<file path="src/rtl/fetch_pkg.sv">
// fetch_pkg: shared constants and the default prefetch-buffer entry type.
package fetch_pkg;
  localparam int unsigned PC_INC = 4;
  localparam int FETCH_ADDR_W = 32;
  localparam int FETCH_INST_W = 32;
  typedef struct packed {
    logic [FETCH_ADDR_W-1:0] pc;
    logic [FETCH_INST_W-1:0] inst;
  } fetch_entry_t;
endpackage

</file>
<file path="src/rtl/fetch_fifo.sv">
// fetch_fifo: synchronous DEPTH-entry FIFO with flush; push and pop may coincide even when full.
module fetch_fifo import fetch_pkg::*; #(
  parameter int DEPTH = 2,
  parameter type T = fetch_entry_t
) (
  input  logic                   clock,
  input  logic                   reset,
  input  logic                   flush,
  input  logic                   push,
  input  T                       din,
  input  logic                   pop,
  output T                       dout,
  output logic [$clog2(DEPTH):0] count,
  output logic                   empty
);
  localparam int AW = $clog2(DEPTH);
  localparam int CW = AW + 1;
  T mem [DEPTH];
  logic [AW-1:0] wr_ptr, rd_ptr;
  always_ff @(posedge clock) begin
    if (reset || flush) begin
      wr_ptr <= '0;
      rd_ptr <= '0;
      count  <= '0;
    end else begin
      if (push) wr_ptr <= wr_ptr + AW'(1);
      if (pop) rd_ptr <= rd_ptr + AW'(1);
      count <= count + CW'(push) - CW'(pop);
    end
  end
  always_ff @(posedge clock) begin
    if (push && !flush) mem[wr_ptr] <= din;
  end
  assign dout  = mem[rd_ptr];
  assign empty = count == '0;
endmodule

</file>
<file path="src/rtl/fetch_unit.sv">
// fetch_unit: instruction prefetcher with in-order response buffer and redirect discard.
// Define FETCH_ALIGN_CHK_EN to flag misaligned redirects and halt fetch until an aligned one.
module fetch_unit import fetch_pkg::*; #(
  parameter int ADDR_W = FETCH_ADDR_W,
  parameter int INST_W = FETCH_INST_W,
  parameter int DEPTH = 2,
  parameter logic [ADDR_W-1:0] RESET_PC = ADDR_W'(32'h0040_0000)
) (
  input  logic              clock,
  input  logic              reset,
  output logic              imem_req,
  output logic [ADDR_W-1:0] imem_addr,
  input  logic              imem_ready,
  input  logic              imem_rvalid,
  input  logic [INST_W-1:0] imem_rdata,
  output logic              inst_valid,
  input  logic              inst_ready,
  output logic [INST_W-1:0] inst_data,
  output logic [ADDR_W-1:0] inst_pc,
  input  logic              redirect_valid,
  input  logic [ADDR_W-1:0] redirect_pc,
  output logic              misalign_err
);
  localparam int CW = $clog2(DEPTH) + 1;
  typedef struct packed {
    logic [ADDR_W-1:0] pc;
    logic [INST_W-1:0] inst;
  } entry_t;
  entry_t head, push_entry;
  logic [ADDR_W-1:0] fetch_pc, resp_pc, target;
  logic [CW-1:0] count, inflight, discard;
  logic [CW:0] occupancy;
  logic empty, push, pop, fire, halted;
`ifdef FETCH_ALIGN_CHK_EN
  always_ff @(posedge clock) begin
    if (reset) misalign_err <= 1'b0;
    else if (redirect_valid) misalign_err <= |redirect_pc[1:0];
  end
  assign target = redirect_pc;
`else
  assign misalign_err = 1'b0;
  assign target = redirect_pc & ~ADDR_W'(3);
`endif
  assign halted = misalign_err;
  assign inst_valid = !empty && !redirect_valid && !reset;
  assign pop = inst_valid && inst_ready;
  // A pop this cycle frees a slot, which keeps one instruction per cycle with DEPTH=2.
  assign occupancy = {1'b0, count} + {1'b0, inflight} - (CW+1)'(pop);
  assign imem_req = occupancy < (CW+1)'(DEPTH) && !redirect_valid && !halted && !reset;
  assign fire = imem_req && imem_ready;
  assign push = imem_rvalid && !redirect_valid && discard == '0;
  assign push_entry = '{pc: resp_pc, inst: imem_rdata};
  assign imem_addr = fetch_pc;
  assign inst_pc = head.pc;
  assign inst_data = head.inst;
  always_ff @(posedge clock) begin
    if (reset) begin
      fetch_pc <= RESET_PC;
      resp_pc  <= RESET_PC;
      inflight <= '0;
      discard  <= '0;
    end else begin
      inflight <= inflight + CW'(fire) - CW'(imem_rvalid);
      fetch_pc <= redirect_valid ? target : fire ? fetch_pc + ADDR_W'(PC_INC) : fetch_pc;
      resp_pc  <= redirect_valid ? target : push ? resp_pc + ADDR_W'(PC_INC) : resp_pc;
      discard  <= redirect_valid ? inflight - CW'(imem_rvalid)
                : (imem_rvalid && discard != '0) ? discard - CW'(1) : discard;
    end
  end
  fetch_fifo #(.DEPTH(DEPTH), .T(entry_t)) u_fifo (
    .clock(clock),
    .reset(reset),
    .flush(redirect_valid),
    .push(push),
    .din(push_entry),
    .pop(pop),
    .dout(head),
    .count(count),
    .empty(empty)
  );
endmodule

</file>
<file path="config.mk">
export PLATFORM = asap7
export DESIGN_NAME = fetch_unit
export DESIGN_NICKNAME = d
export VERILOG_FILES = /design/src/rtl/fetch_pkg.sv /design/src/rtl/fetch_fifo.sv /design/src/rtl/fetch_unit.sv
export SDC_FILE = /design/constraint.sdc
export NUM_CORES = 1
export LEC_CHECK = 0
export BUFFER_PORTS_ARGS = -buffer_cell BUFx2_ASAP7_75t_R
export CAP_MARGIN = 20
export CELL_PAD_IN_SITES_DETAIL_PLACEMENT = 0
export CELL_PAD_IN_SITES_GLOBAL_PLACEMENT = 1
export CORE_MARGIN = 1
export CORE_UTILIZATION = 30
export CORNER = BC
export DETAILED_ROUTE_END_ITERATION = 7
export GPL_TIMING_DRIVEN = 0
export HOLD_SLACK_MARGIN = 8.0
export PLACE_DENSITY = 0.6
export SLEW_MARGIN = 0
export SYNTH_ARGS = -nofsm -noshare
export SYNTH_HDL_FRONTEND = slang
export SYNTH_HIERARCHICAL = 1
export SYNTH_MINIMUM_KEEP_SIZE = 0
export SYNTH_SLANG_ARGS = --single-unit
</file>
<file path="constraint.sdc">
# times in ps, capacitances in fF
create_clock -name clock -period 225 [get_ports clock]
set_input_delay 45 -clock clock [delete_from_list [all_inputs] [get_ports clock]]
set_output_delay 45 -clock clock [all_outputs]
set_load 0.5 [all_outputs]
</file>
Yosys cells after proc, flatten, opt, wreduce, memory -nomap -nowiden
Memory sizes are Yosys's and may differ from the RTL's. A register that Yosys moved wholly into a read port is not among the register bits.
Index checks and enable logic that the tools add are counted.
{ "word_totals": {"regBits": 72, "ram_bits": 128, "input_bits": 70, "output_inout_bits": 99, "word_cells": 54, "memories": 1} }
{ "memory_table": {"columns": ["name", "depth", "word_bits", "read_ports", "rd_ports_with_merged_regs", "wr", "line_no", "rtl"], "rows": [
  ["u_fifo.mem", 2, 64, 1, 1, 1, "fetch_fifo.sv:18", "T mem [DEPTH];"]
]} }
{ "classes": {"add_sub_neg": 12, "magnitude_cmp": 1, "n_mux": 10, "reduce_logical": 21} }
{ "op_table": {"columns": ["cell", "n"], "rows": [
  ["$mux W32", 4],
  ["$add A32 B3 Y32 const B", 2],
  ["$logic_and A1 B1 Y1", 10],
  ["$reduce_bool A2 Y1", 4],
  ["$sub A2 B1 Y2", 3],
  ["$add A2 B1 Y2", 2],
  ["$logic_not A2 Y1", 2],
  ["$mux W1", 4],
  ["$mux W2", 2],
  ["$add A2 B2 Y3", 1],
  ["$logic_not A1 Y1", 3],
  ["$lt A3 B2 Y1 const B", 1],
  ["$sub A3 B1 Y3", 1],
  ["$add A1 B1 Y1 const B", 2],
  ["$reduce_or A2 Y1", 1],
  ["$sub A2 B1 Y2 const B", 1],
  ["$logic_or A1 B1 Y1", 1]
]} }

Depth between registers and ports, before layout
Gate-level depths: netlist of run 1.
{ "logic_depth": {"word_depth": 12, "depth_mapped": 8, "ltp_nobuf": 7} }

Cells and area by module
The synthesis of run 1 kept the hierarchy.
{ "modules_own_cells": {"columns": ["mod", "instances", "cells_each", "area_per_inst_um2", "seq_area_each_um2"], "rows": [
  ["fetch_fifo", 1, 646, 84.418, 38.783],
  ["fetch_unit", 1, 519, 61.980, 18.662]
]} }

Worst setup path after synthesis of run 1
Ideal clock, no wire load.
{ "synth_path": {"path_kind": "input to register", "startpoint": "input port redirect_valid", "endpoint": "register fetch_pc[23], in the netlist imem_addr[23]", "t_arrival_ps": 227.8, "required_time_ps": 209.7, "path_slack_ps": -18.1, "stages": 8, "cell_sequence": "BUFx6f > OR2x2 > OR5x1 > AND5x1 > NOR3x1 > BUFx3 > AND5x1 > AO221x2"} }
{ "synth_via": {"elab_chain_cells": 10, "word_cells_on_any_way": 11} }
{ "synth_rtl": {"columns": ["element", "line_no", "rtl"], "rows": [
  ["from (decl)", "fetch_unit.sv:20", "input logic redirect_valid,"],
  ["$logic_not A1 Y1", "fetch_unit.sv:45, fetch_unit.sv:49", null],
  ["$logic_and A1 B1 Y1 (2 in a row)", "fetch_unit.sv:45", "assign inst_valid = !empty && !redirect_valid && !reset;"],
  ["$logic_and A1 B1 Y1", "fetch_unit.sv:46", "assign pop = inst_valid && inst_ready;"],
  ["$sub A3 B1 Y3", "fetch_unit.sv:48", "assign occupancy = {1'b0, count} + {1'b0, inflight} - (CW+1)'(pop);"],
  ["$lt A3 B2 Y1", "fetch_unit.sv:49", "assign imem_req = occupancy < (CW+1)'(DEPTH) && !redirect_valid && !halted && !reset;"],
  ["$logic_and A1 B1 Y1 (2 in a row)", "fetch_unit.sv:49", null],
  ["$logic_and A1 B1 Y1", "fetch_unit.sv:50", "assign fire = imem_req && imem_ready;"],
  ["$reduce_bool A2 Y1 (no source line)", null, null],
  ["to (signal assigned)", "fetch_unit.sv:64", "fetch_pc <= redirect_valid ? target : fire ? fetch_pc + ADDR_W'(PC_INC) : fetch_pc;"],
  ["to (decl)", "fetch_unit.sv:30", "logic [ADDR_W-1:0] fetch_pc, resp_pc, target;"]
]} }
Several ways; a longest one is shown, not always the timed one.
A chain may end at the register's enable or synchronous reset.

Worst setup path after layout of run 1
{ "layout_path": {"startpoint": "register u_fifo.count[0]", "endpoint": "output port imem_req"} }
{ "layout_via": {"elab_chain_cells": 9, "word_cells_on_any_way": 10} }
{ "layout_rtl": {"columns": ["element", "line_no", "rtl"], "rows": [
  ["from (decl)", "fetch_fifo.sv:13", "output logic [$clog2(DEPTH):0] count,"],
  ["from (signal assigned)", "fetch_fifo.sv:28", "count <= count + CW'(push) - CW'(pop);"],
  ["$logic_not A2 Y1", "fetch_fifo.sv:35", "assign empty = count == '0;"],
  ["net empty", "fetch_unit.sv:33", "logic empty, push, pop, fire, halted;"],
  ["$logic_not A1 Y1", "fetch_unit.sv:45", null],
  ["$logic_and A1 B1 Y1 (2 in a row)", "fetch_unit.sv:45", null],
  ["$logic_and A1 B1 Y1", "fetch_unit.sv:46", null],
  ["$sub A3 B1 Y3", "fetch_unit.sv:48", null],
  ["$lt A3 B2 Y1", "fetch_unit.sv:49", null],
  ["$logic_and A1 B1 Y1 (2 in a row)", "fetch_unit.sv:49", null],
  ["to (decl)", "fetch_unit.sv:11", "output logic imem_req,"]
]} }
The timed path passes the listed nets, and every way through them passes these cells.

==> metrics.md, run 1 <==
| Metric | Value |
|---|---|
| # setup viols final | between 100 and 150 |
| Area grow syn2layout | 30.03% |
| CP most frequent cell | NOR2x1 |
| Total gr overflow | 0 |
| Core area | around 480 µm² |
| Die Span X | about 24 µm |
| Setup Skew | 6.791 ps |
| Final nets | around 1600 |
| DP Area | 164.1 µm² |
| Min-delay worst type | in -> reg |
| Crit path DAT | between 200 and 250 ps |
| Initial DRT Pass Iterations | 4 |
| Main flop type after synthesis | DFFHQNx1 |
| Netlist cell types | 48 |
| I/O Buffers | around 160 |
| CP required | between 150 and 200 ps |
| Top post-synthesis cells by area | DFFHQNx1 39%, AO21x1 9.7%, NOR2x1 9.5%, OA21x2 6.0%, NAND2x1 4.8% |
| Gr usage total | between 8 and 9% |
| Register bit count reported by yosys | around 200 |
| Setup TNS Final | -1855 ps |
| Num CTS Buffers | 17 |
| Outcome | finished with violations |
| Share of layout cells above drive strength 1 | between 40% and 50% |
| Num ports | around 170 |
| Top Layer Used | M5 |
| First-pass GRT wire length | just under 6000 µm |
| M2 Routed Length | roughly 1700 µm |
| Worst setup slack after layout | -45.98 ps |
| Crit start category | register |
| Async set-reset flop share out of synthesis | 0% |
| Placed insts | between 1000 and 1500 |
| Setup Crit Path Kind | reg -> out |
| H-tree depth | 4 |
| Largest net degree at the start of global routing | 18 |
| Routed vias | between 10000 and 15000 |
| Synthesized area per cell | ~0.13 µm² |
| Tmin final | 271.0 ps |
| Final instance area | about 190 µm² |
| CTS root buffer | BUFx8 |
| Mapped cell area | 146.4 µm² |
| Total power | ~4.5 mW |
| Reg clk slew, reported paths | approximately 11 ps |
| Worst-Skew Late Latency | roughly 62 ps |
| Worst slew margin | 78.49% |
| Fmax | around 3.7 GHz |
| Die Y | approximately 24 µm |
| Wirelength per Cell | 2.358 µm |
| Vias in the first global route | between 10000 and 15000 |
| PD cells | approximately 24000 nW/µm² |
| Largest area contributor in the netlist | DFFHQNx1 |
| RSZ-0062 raised after global routing | true |
| Yosys top cell area share | 39.24% |
| Tightest Pin Transition | between 60 and 70 ps |
| VDD IR max | between 15 and 20 mV |
| ANT cells | 0 |
| Post-Layout Cell Count | between 1500 and 2000 |
| Failing checks | setup timing |
| Static leakage | about 130 nW |
| M3 routed WL | around 1900 µm |
| Clock buffer depth | 2 |
| Cells after Synth | 1165 |
| Minimum hold slack | approximately 11 ps |
| Final Hold Vio Count | 0 |
| Final WL | 3938 µm |
| Worst Setup End Kind | primary output |
| Site Rows | around 80 |
| GPL Wtd Cong | between 0.5 and 0.6 |
| Critical-path cell list | AND2x4, NOR3x2, AND5x1, NOR2x1, OA31x2, NOR2x1, BUFx3 |
| Detailed Place HPWL | 2752 µm |
| Starting Density | 30.38% |
| Maxcap violations | 0 |
| CTS tree | built |
| M4 WL post-DR | 256 µm |
| Die area | 580.3 µm² |
| Remaining antenna violation count | 0 |
| Final period util | 120.4% |
| Slowest-stage cell, CP | DFFHQNx2 |
| Drc violations | 0 |
| DRT iter0 DRCs | 197 |
| Delay of the slowest critical-path stage | around 50 ps |
| Reg-to-reg slack, setup | -26 ps |
| Final Slew Violations | 0 |
| Number of synthesis warnings | 33 |
| Vias per cell | 6.657 |
| CTS sink count | 197 |
| Crit path max fanout | 7 |
| Register area share after synthesis | between 30% and 40% |
[sequential cells by signal (all words and copies together), names as in the netlist, named ones only]
register,count
u_fifo/rd_ptr,1
inflight,2
u_fifo/mem,128
resp_pc,30
discard,2
u_fifo/wr_ptr,1
imem_addr,30
u_fifo/count,2
[power by group]
group | internal, mW | leakage (nW) | switching, mW | total, mW
Clock | 0.774 | 6.70 | 0.603 | 1.38
Sequential | 1.74 | 30.3 | 0.232 | 1.97
Combinational | 0.756 | 97.5 | 0.430 | 1.19
[worst max-delay path, delay by kind of cell, from the launching register on]
kind,cells,cell delay (ps)
AO/OA/AOI/OAI,1,22
flip-flops,1,49
AND/OR/NAND/NOR,5,83
buffers and inverters,1,12
[synthesized netlist by cell type (all sizes together), types with 3 or more instances]
cell,count
XNOR2,23
NOR2,159
AO22,14
NAND2,81
OR4,19
INV,144
OA31,3
AOI22,4
AND5,4
AND3,16
DFFHQN,197
AO21,163
OA21,86
BUF,76
OA211,10
OR3,44
AND2,38
AOI21,6
OR5,11
AOI211,3
OAI21,10
AO32,22
AO221,6
OR2,14
[repair_timing]
| action | CTS | global route |
|---|---|---|
| setup buffers | 33 | 21 |
| hold buffers | 85 | 2 |
| endpoints found under the setup margin | 115 | 156 |
| gates resized for setup | 158 | 85 |
| pin swaps | 31 | 44 |
| endpoints found under the hold margin | 92 | 2 |
| cloned | 12 | 4 |
[cells by family after synthesis]
logic type      after synthesis  synth area share [%]
simple gates                391                 24.51
compound gates              332                 23.31
buf+inv                     220                 10.25
flops                       197                 39.24
xor+xnor                     24                 2.659
other cells                   1               0.02988
[layout make-up]
class | instances | area (µm²)
repair buffers | 314 | 27.31
multi-input cells | 747 | 77.41
well taps | 162 | 4.724
flip-flops and latches | 197 | 57.58
inverters | 144 | 6.357
fillers | 2473 | 291.5
plain buffers | 67 | 9.725
tie cells | 7 | 0.3062
clock buffers | 21 | 5.803
clock inverters | 11 | 1.152
[through the flow]
| step | utilization, % | setup slack (ps) |
|---|---|---|
| floorplan | - | -12.54 |
| global placement | 34.05 | -50.49 |
| CTS | 38.75 | -51.79 |
| detailed placement | 34.05 | -48.66 |
| finish | 39.51 | -45.98 |
| global route | 39.51 | -57.57 |
[metal layers]
metal / GRT usage (%) / up-vias
M4: 2.481 / 89
M3: 15.73 / 481
M6: 0 / 0
M7: 0 / -
M5: 2.294 / 0
M1: - / 4513
M2: 19.46 / 6035
[worst paths after layout]
check | startpoint | to | cells after the start
min | imem_rdata[19] | u_fifo/mem[1][19] | 3
min reg2reg | resp_pc[12] | u_fifo/mem[1][44] | 2
max | u_fifo/count[0] | imem_req | 7
max reg2reg | u_fifo/count[0] | imem_addr[23] | 9
[layout by cell type (no fill, tap or decap), types with 9 or more instances in the layout]
cell,instances
OA21x2,86
DFFHQNx1,188
AO22x1,12
OR3x1,36
BUFx2,219
AND2x2,31
BUFx6f,37
BUFx12f,26
OA211x2,10
AO32x1,22
AND3x1,14
NAND2x2,44
NAND2x1,37
AO21x1,163
XNOR2x2,20
OR5x1,11
DFFHQNx2,9
INVx1,140
BUFx3,95
BUFx16f,16
OR4x1,13
NOR2x1,159
OAI21x1,10
OR2x2,13
Note: power is estimated with default switching activity, not from simulation.
==> inputs of run 2 (changes only) <==
- CORE_UTILIZATION: 30 -> 40
- PLACE_DENSITY: 0.6 -> 0.76
==> run 2 against run 1 <==
Against the previous run: the flow still finishes with violations (setup timing); count of clock-buffer cells in the layout up 1; first-iteration DRC count unchanged; sequential cell count did not move; wire length is 10% lower; non-clock buffer count grew 7; clock power fell by 13%; cell area increased by 0.15%; clock skew shrank 2.3 ps; hold slack gained 1.4 ps; critical path depth unchanged; register-to-register slack better by 4 ps; largest power group unchanged; highest routed layer unchanged.
==> metrics.md, run 2 (synthesized netlist as in run 1, its figures left out) <==
| Metric | Value |
|---|---|
| Outcome | finished with violations (unchanged) |
| Failing checks | setup timing (unchanged) |
| Min-delay worst type | in -> reg (unchanged) |
| Comb power frac | 27.2% (was 26.2%) |
| Fmax | 3.632 GHz (was 3.690 GHz) |
| Crit path max fanout | 7 (unchanged) |
| Setup Crit Path Kind | reg -> out (unchanged) |
| Initial DRT Pass Iterations | 4 (unchanged) |
| Top reg by flops | u_fifo/mem (unchanged) |
| Num CTS Buffers | 17 (unchanged) |
| Delay of the slowest critical-path stage | 48 ps (was 49 ps) |
| Tightest Pin Transition | 68.33 ps (was 68.84 ps) |
| Delay-heaviest family, CP | simple AND/OR/NAND/NOR gates (unchanged) |
| Placed insts | 1473 (was 1495) |
| M4 WL post-DR | 293 µm (was 256 µm) |
| Tmin final | 275.3 ps (was 271.0 ps) |
| Worst slew margin | 78.65% (was 78.49%) |
| M2 Routed Length | 1516 µm (was 1717 µm) |
| Worst setup slack after layout | -50.33 ps (was -45.98 ps) |
| Vias in the first global route | 9983 (was 10210) |
| Core area | 360.3 µm² (was 481.8 µm²) |
| Final Slew Violations | 0 (unchanged) |
| Slowest-stage cell, CP | DFFHQNx2 (unchanged) |
| Hold Crit Depth | 4 (was 3) |
| Final WL | 3543 µm (was 3938 µm) |
| First-pass GRT wire length | 5373 µm (was 5829 µm) |
| Most frequent cells in the layout | 227 x BUFx2, 190 x DFFHQNx1, 162 x AO21x1 (was 219 x BUFx2, 188 x DFFHQNx1, 163 x AO21x1) |
| I/O Buffers | 162 (unchanged) |
| Starting Density | 40.64% (was 30.38%) |
| Vias per cell | 6.729 (was 6.657) |
| Setup TNS Final | -2274 ps (was -1855 ps) |
| DP Area | 163.4 µm² (was 164.1 µm²) |
| PD cells | 22770 nW/µm² (was 23810 nW/µm²) |
| Site Rows | 70 (was 81) |
| Largest net degree at the start of global routing | 19 (was 18) |
| Drc violations | 0 (unchanged) |
| Crit start category | register (unchanged) |
| Remaining antenna violation count | 0 (unchanged) |
| CTS tree | built (unchanged) |
| Reg clk slew, reported paths | 15 ps (was 11 ps) |
| Setup Skew | 4.495 ps (was 6.791 ps) |
| Static leakage | 135.6 nW (was 134.5 nW) |
| Die area | 446.5 µm² (was 580.3 µm²) |
| Worst Setup End Kind | primary output (unchanged) |
| RSZ-0062 raised after global routing | true (unchanged) |
| Reg-to-reg slack, setup | -23 ps (was -26 ps) |
| H-tree depth | 4 (unchanged) |
| Num ports | 169 (unchanged) |
| Crit path DAT | 230 ps (was 226 ps) |
| FF-to-FF End | imem_addr[16] (was imem_addr[23]) |
| Die Y | 21.13 µm (was 24.09 µm) |
| Max reg flops | 128 (unchanged) |
| ANT cells | 0 (unchanged) |
| R2R cell count | 8 (was 9) |
| Area grow syn2layout | 30.22% (was 30.03%) |
| # setup viols final | 104 (was 106) |
| Gr usage total | 9.387% (was 8.166%) |
| Final nets | 1572 (was 1565) |
| DRT iter0 DRCs | 197 (unchanged) |
| Sw frac | 27.81% (was 27.92%) |
| Total gr overflow | 0 (unchanged) |
| Clock buffer depth | 2 (unchanged) |
| Share of layout cells above drive strength 1 | 43.89% (was 44.30%) |
| Final core utilization | 52.91% (was 39.51%) |
| Pint | 3.133 mW (was 3.266 mW) |
| Detailed Place HPWL | 2478 µm (was 2752 µm) |
| Final period util | 122.4% (was 120.4%) |
| CTS sink count | 197 (unchanged) |
| GPL Wtd Cong | 0.5554 (was 0.5282) |
| Top Layer Used | M5 (unchanged) |
| Sw Pwr | 1.207 mW (was 1.265 mW) |
| Commonest non-fill, non-tap cell in the layout | BUFx2 (unchanged) |
| Final Hold Vio Count | 0 (unchanged) |
| Hold_sp | imem_rvalid (was imem_rdata[19]) |
| Worst path buffer plus inverter count | 1 (unchanged) |
| Worst Hold End | discard[1] (was u_fifo/mem[1][19]) |
| Clock share of power | 27.8% (was 30.4%) |
| M3 routed WL | 1659 µm (was 1859 µm) |
| Worst-Skew Late Latency | 65 ps (was 62 ps) |
| Maxcap violations | 0 (unchanged) |
| CP most frequent cell | NOR2x1 (unchanged) |
| VDD IR max | 7.291 mV (was 16.65 mV) |
| Routed vias | 11140 (was 11120) |
| Sequential share of power | 45.1% (was 43.4%) |
| Die Span X | 21.13 µm (was 24.09 µm) |
| Final instance area | 190.6 µm² (was 190.4 µm²) |
| CTS root buffer | BUFx4 (was BUFx8) |
| Post-Layout Cell Count | 1655 (was 1670) |
| CP required | 180 ps (about the same) |
| Reg-to-Reg Start | u_fifo/count[0] (unchanged) |
| Critical-path cell list | AND2x4, NOR3x2, AND5x2, NOR2x1, OA31x2, NOR2x1, BUFx3 (was AND2x4, NOR3x2, AND5x1, NOR2x1, OA31x2, NOR2x1, BUFx3) |
| Wirelength per Cell | 2.141 µm (was 2.358 µm) |
run 2: cell types whose count changed in the layout (fill, tap and decap cells not counted), moves of 3 or more:
cell     change
BUFx10      +16
BUFx16f     -16
BUFx6f      -12
BUFx12f     +11
NAND2x1     +10
NAND2x2     -10
BUFx2        +8
BUFx4f       -3
INVx5        -3
run 2: power by group through the flow:
stage	Sequential (mW)	Clock, mW	Combinational [mW]
6_report	1.96	1.20	1.18
2_1_floorplan	1.96	0	0.801
4_1_cts	1.94	1.22	1.14
3_5_place_dp	1.98	0	1.05
3_3_place_gp	1.98	0	1.04
5_1_grt	1.97	1.25	1.24
run 2: worst max-delay path by stage:
| stage | slack [ps] | endpoint | from | depth (start not counted) |
|---|---|---|---|---|
| 2_1_floorplan | -13 | resp_pc[29] | resp_pc[4] | 7 |
| 3_3_place_gp | -48 | imem_addr[23] | redirect_valid | 9 |
| 3_5_place_dp | -48 | imem_addr[23] | redirect_valid | 9 |
| 4_1_cts | -53 | imem_req | u_fifo/count[0] | 7 |
| 5_1_grt | -61 | imem_req | u_fifo/count[0] | 7 |
| 6_report | -50 | imem_req | u_fifo/count[0] | 7 |
run 2: final cells by class:
cell class	instances	area, µm²
plain buffers	70	10.31
clock buffers	22	4.826
clock inverters	10	1.997
fillers	1878	169.6
inverters	144	6.342
multi-input cells	747	76.91
flip-flops and latches	197	57.55
well taps	140	4.082
tie cells	7	0.3062
repair buffers	318	28.31
run 2: per-layer routing:
layer  up-vias  global-route usage [%]
M1        4525                       -
M2        5940                   23.11
M3         594                   18.09
M4          78                   2.530
M5           0                   2.025
M6           0                       0
M7           -                       0
run 2: tightest hold or removal path: stages:
cell,delay [ps]
BUFx2,17
NAND2x1,10
AOI22x1,8
NOR2x1,6
run 2: what timing repair did:
| item | 4_1_cts | 5_1_grt |
|---|---|---|
| hold buffers | 97 | 2 |
| hold endpoints to repair | 104 | 3 |
| gates cloned | 12 | 5 |
| endpoints found under the setup margin | 113 | 110 |
| pin swaps | 27 | 14 |
| resized for setup | 136 | 96 |
| setup buffers | 25 | 17 |
run 2: stage by stage:
stage	hold slack (ps)	worst slack [ps]	total power, mW
5_1_grt	8.701	-60.79	4.458
3_5_place_dp	48.51	-48.14	3.025
4_1_cts	8.021	-52.86	4.299
2_1_floorplan	46.91	-12.54	2.764
6_report	12.52	-50.33	4.341
3_3_place_gp	48.70	-48.47	3.020
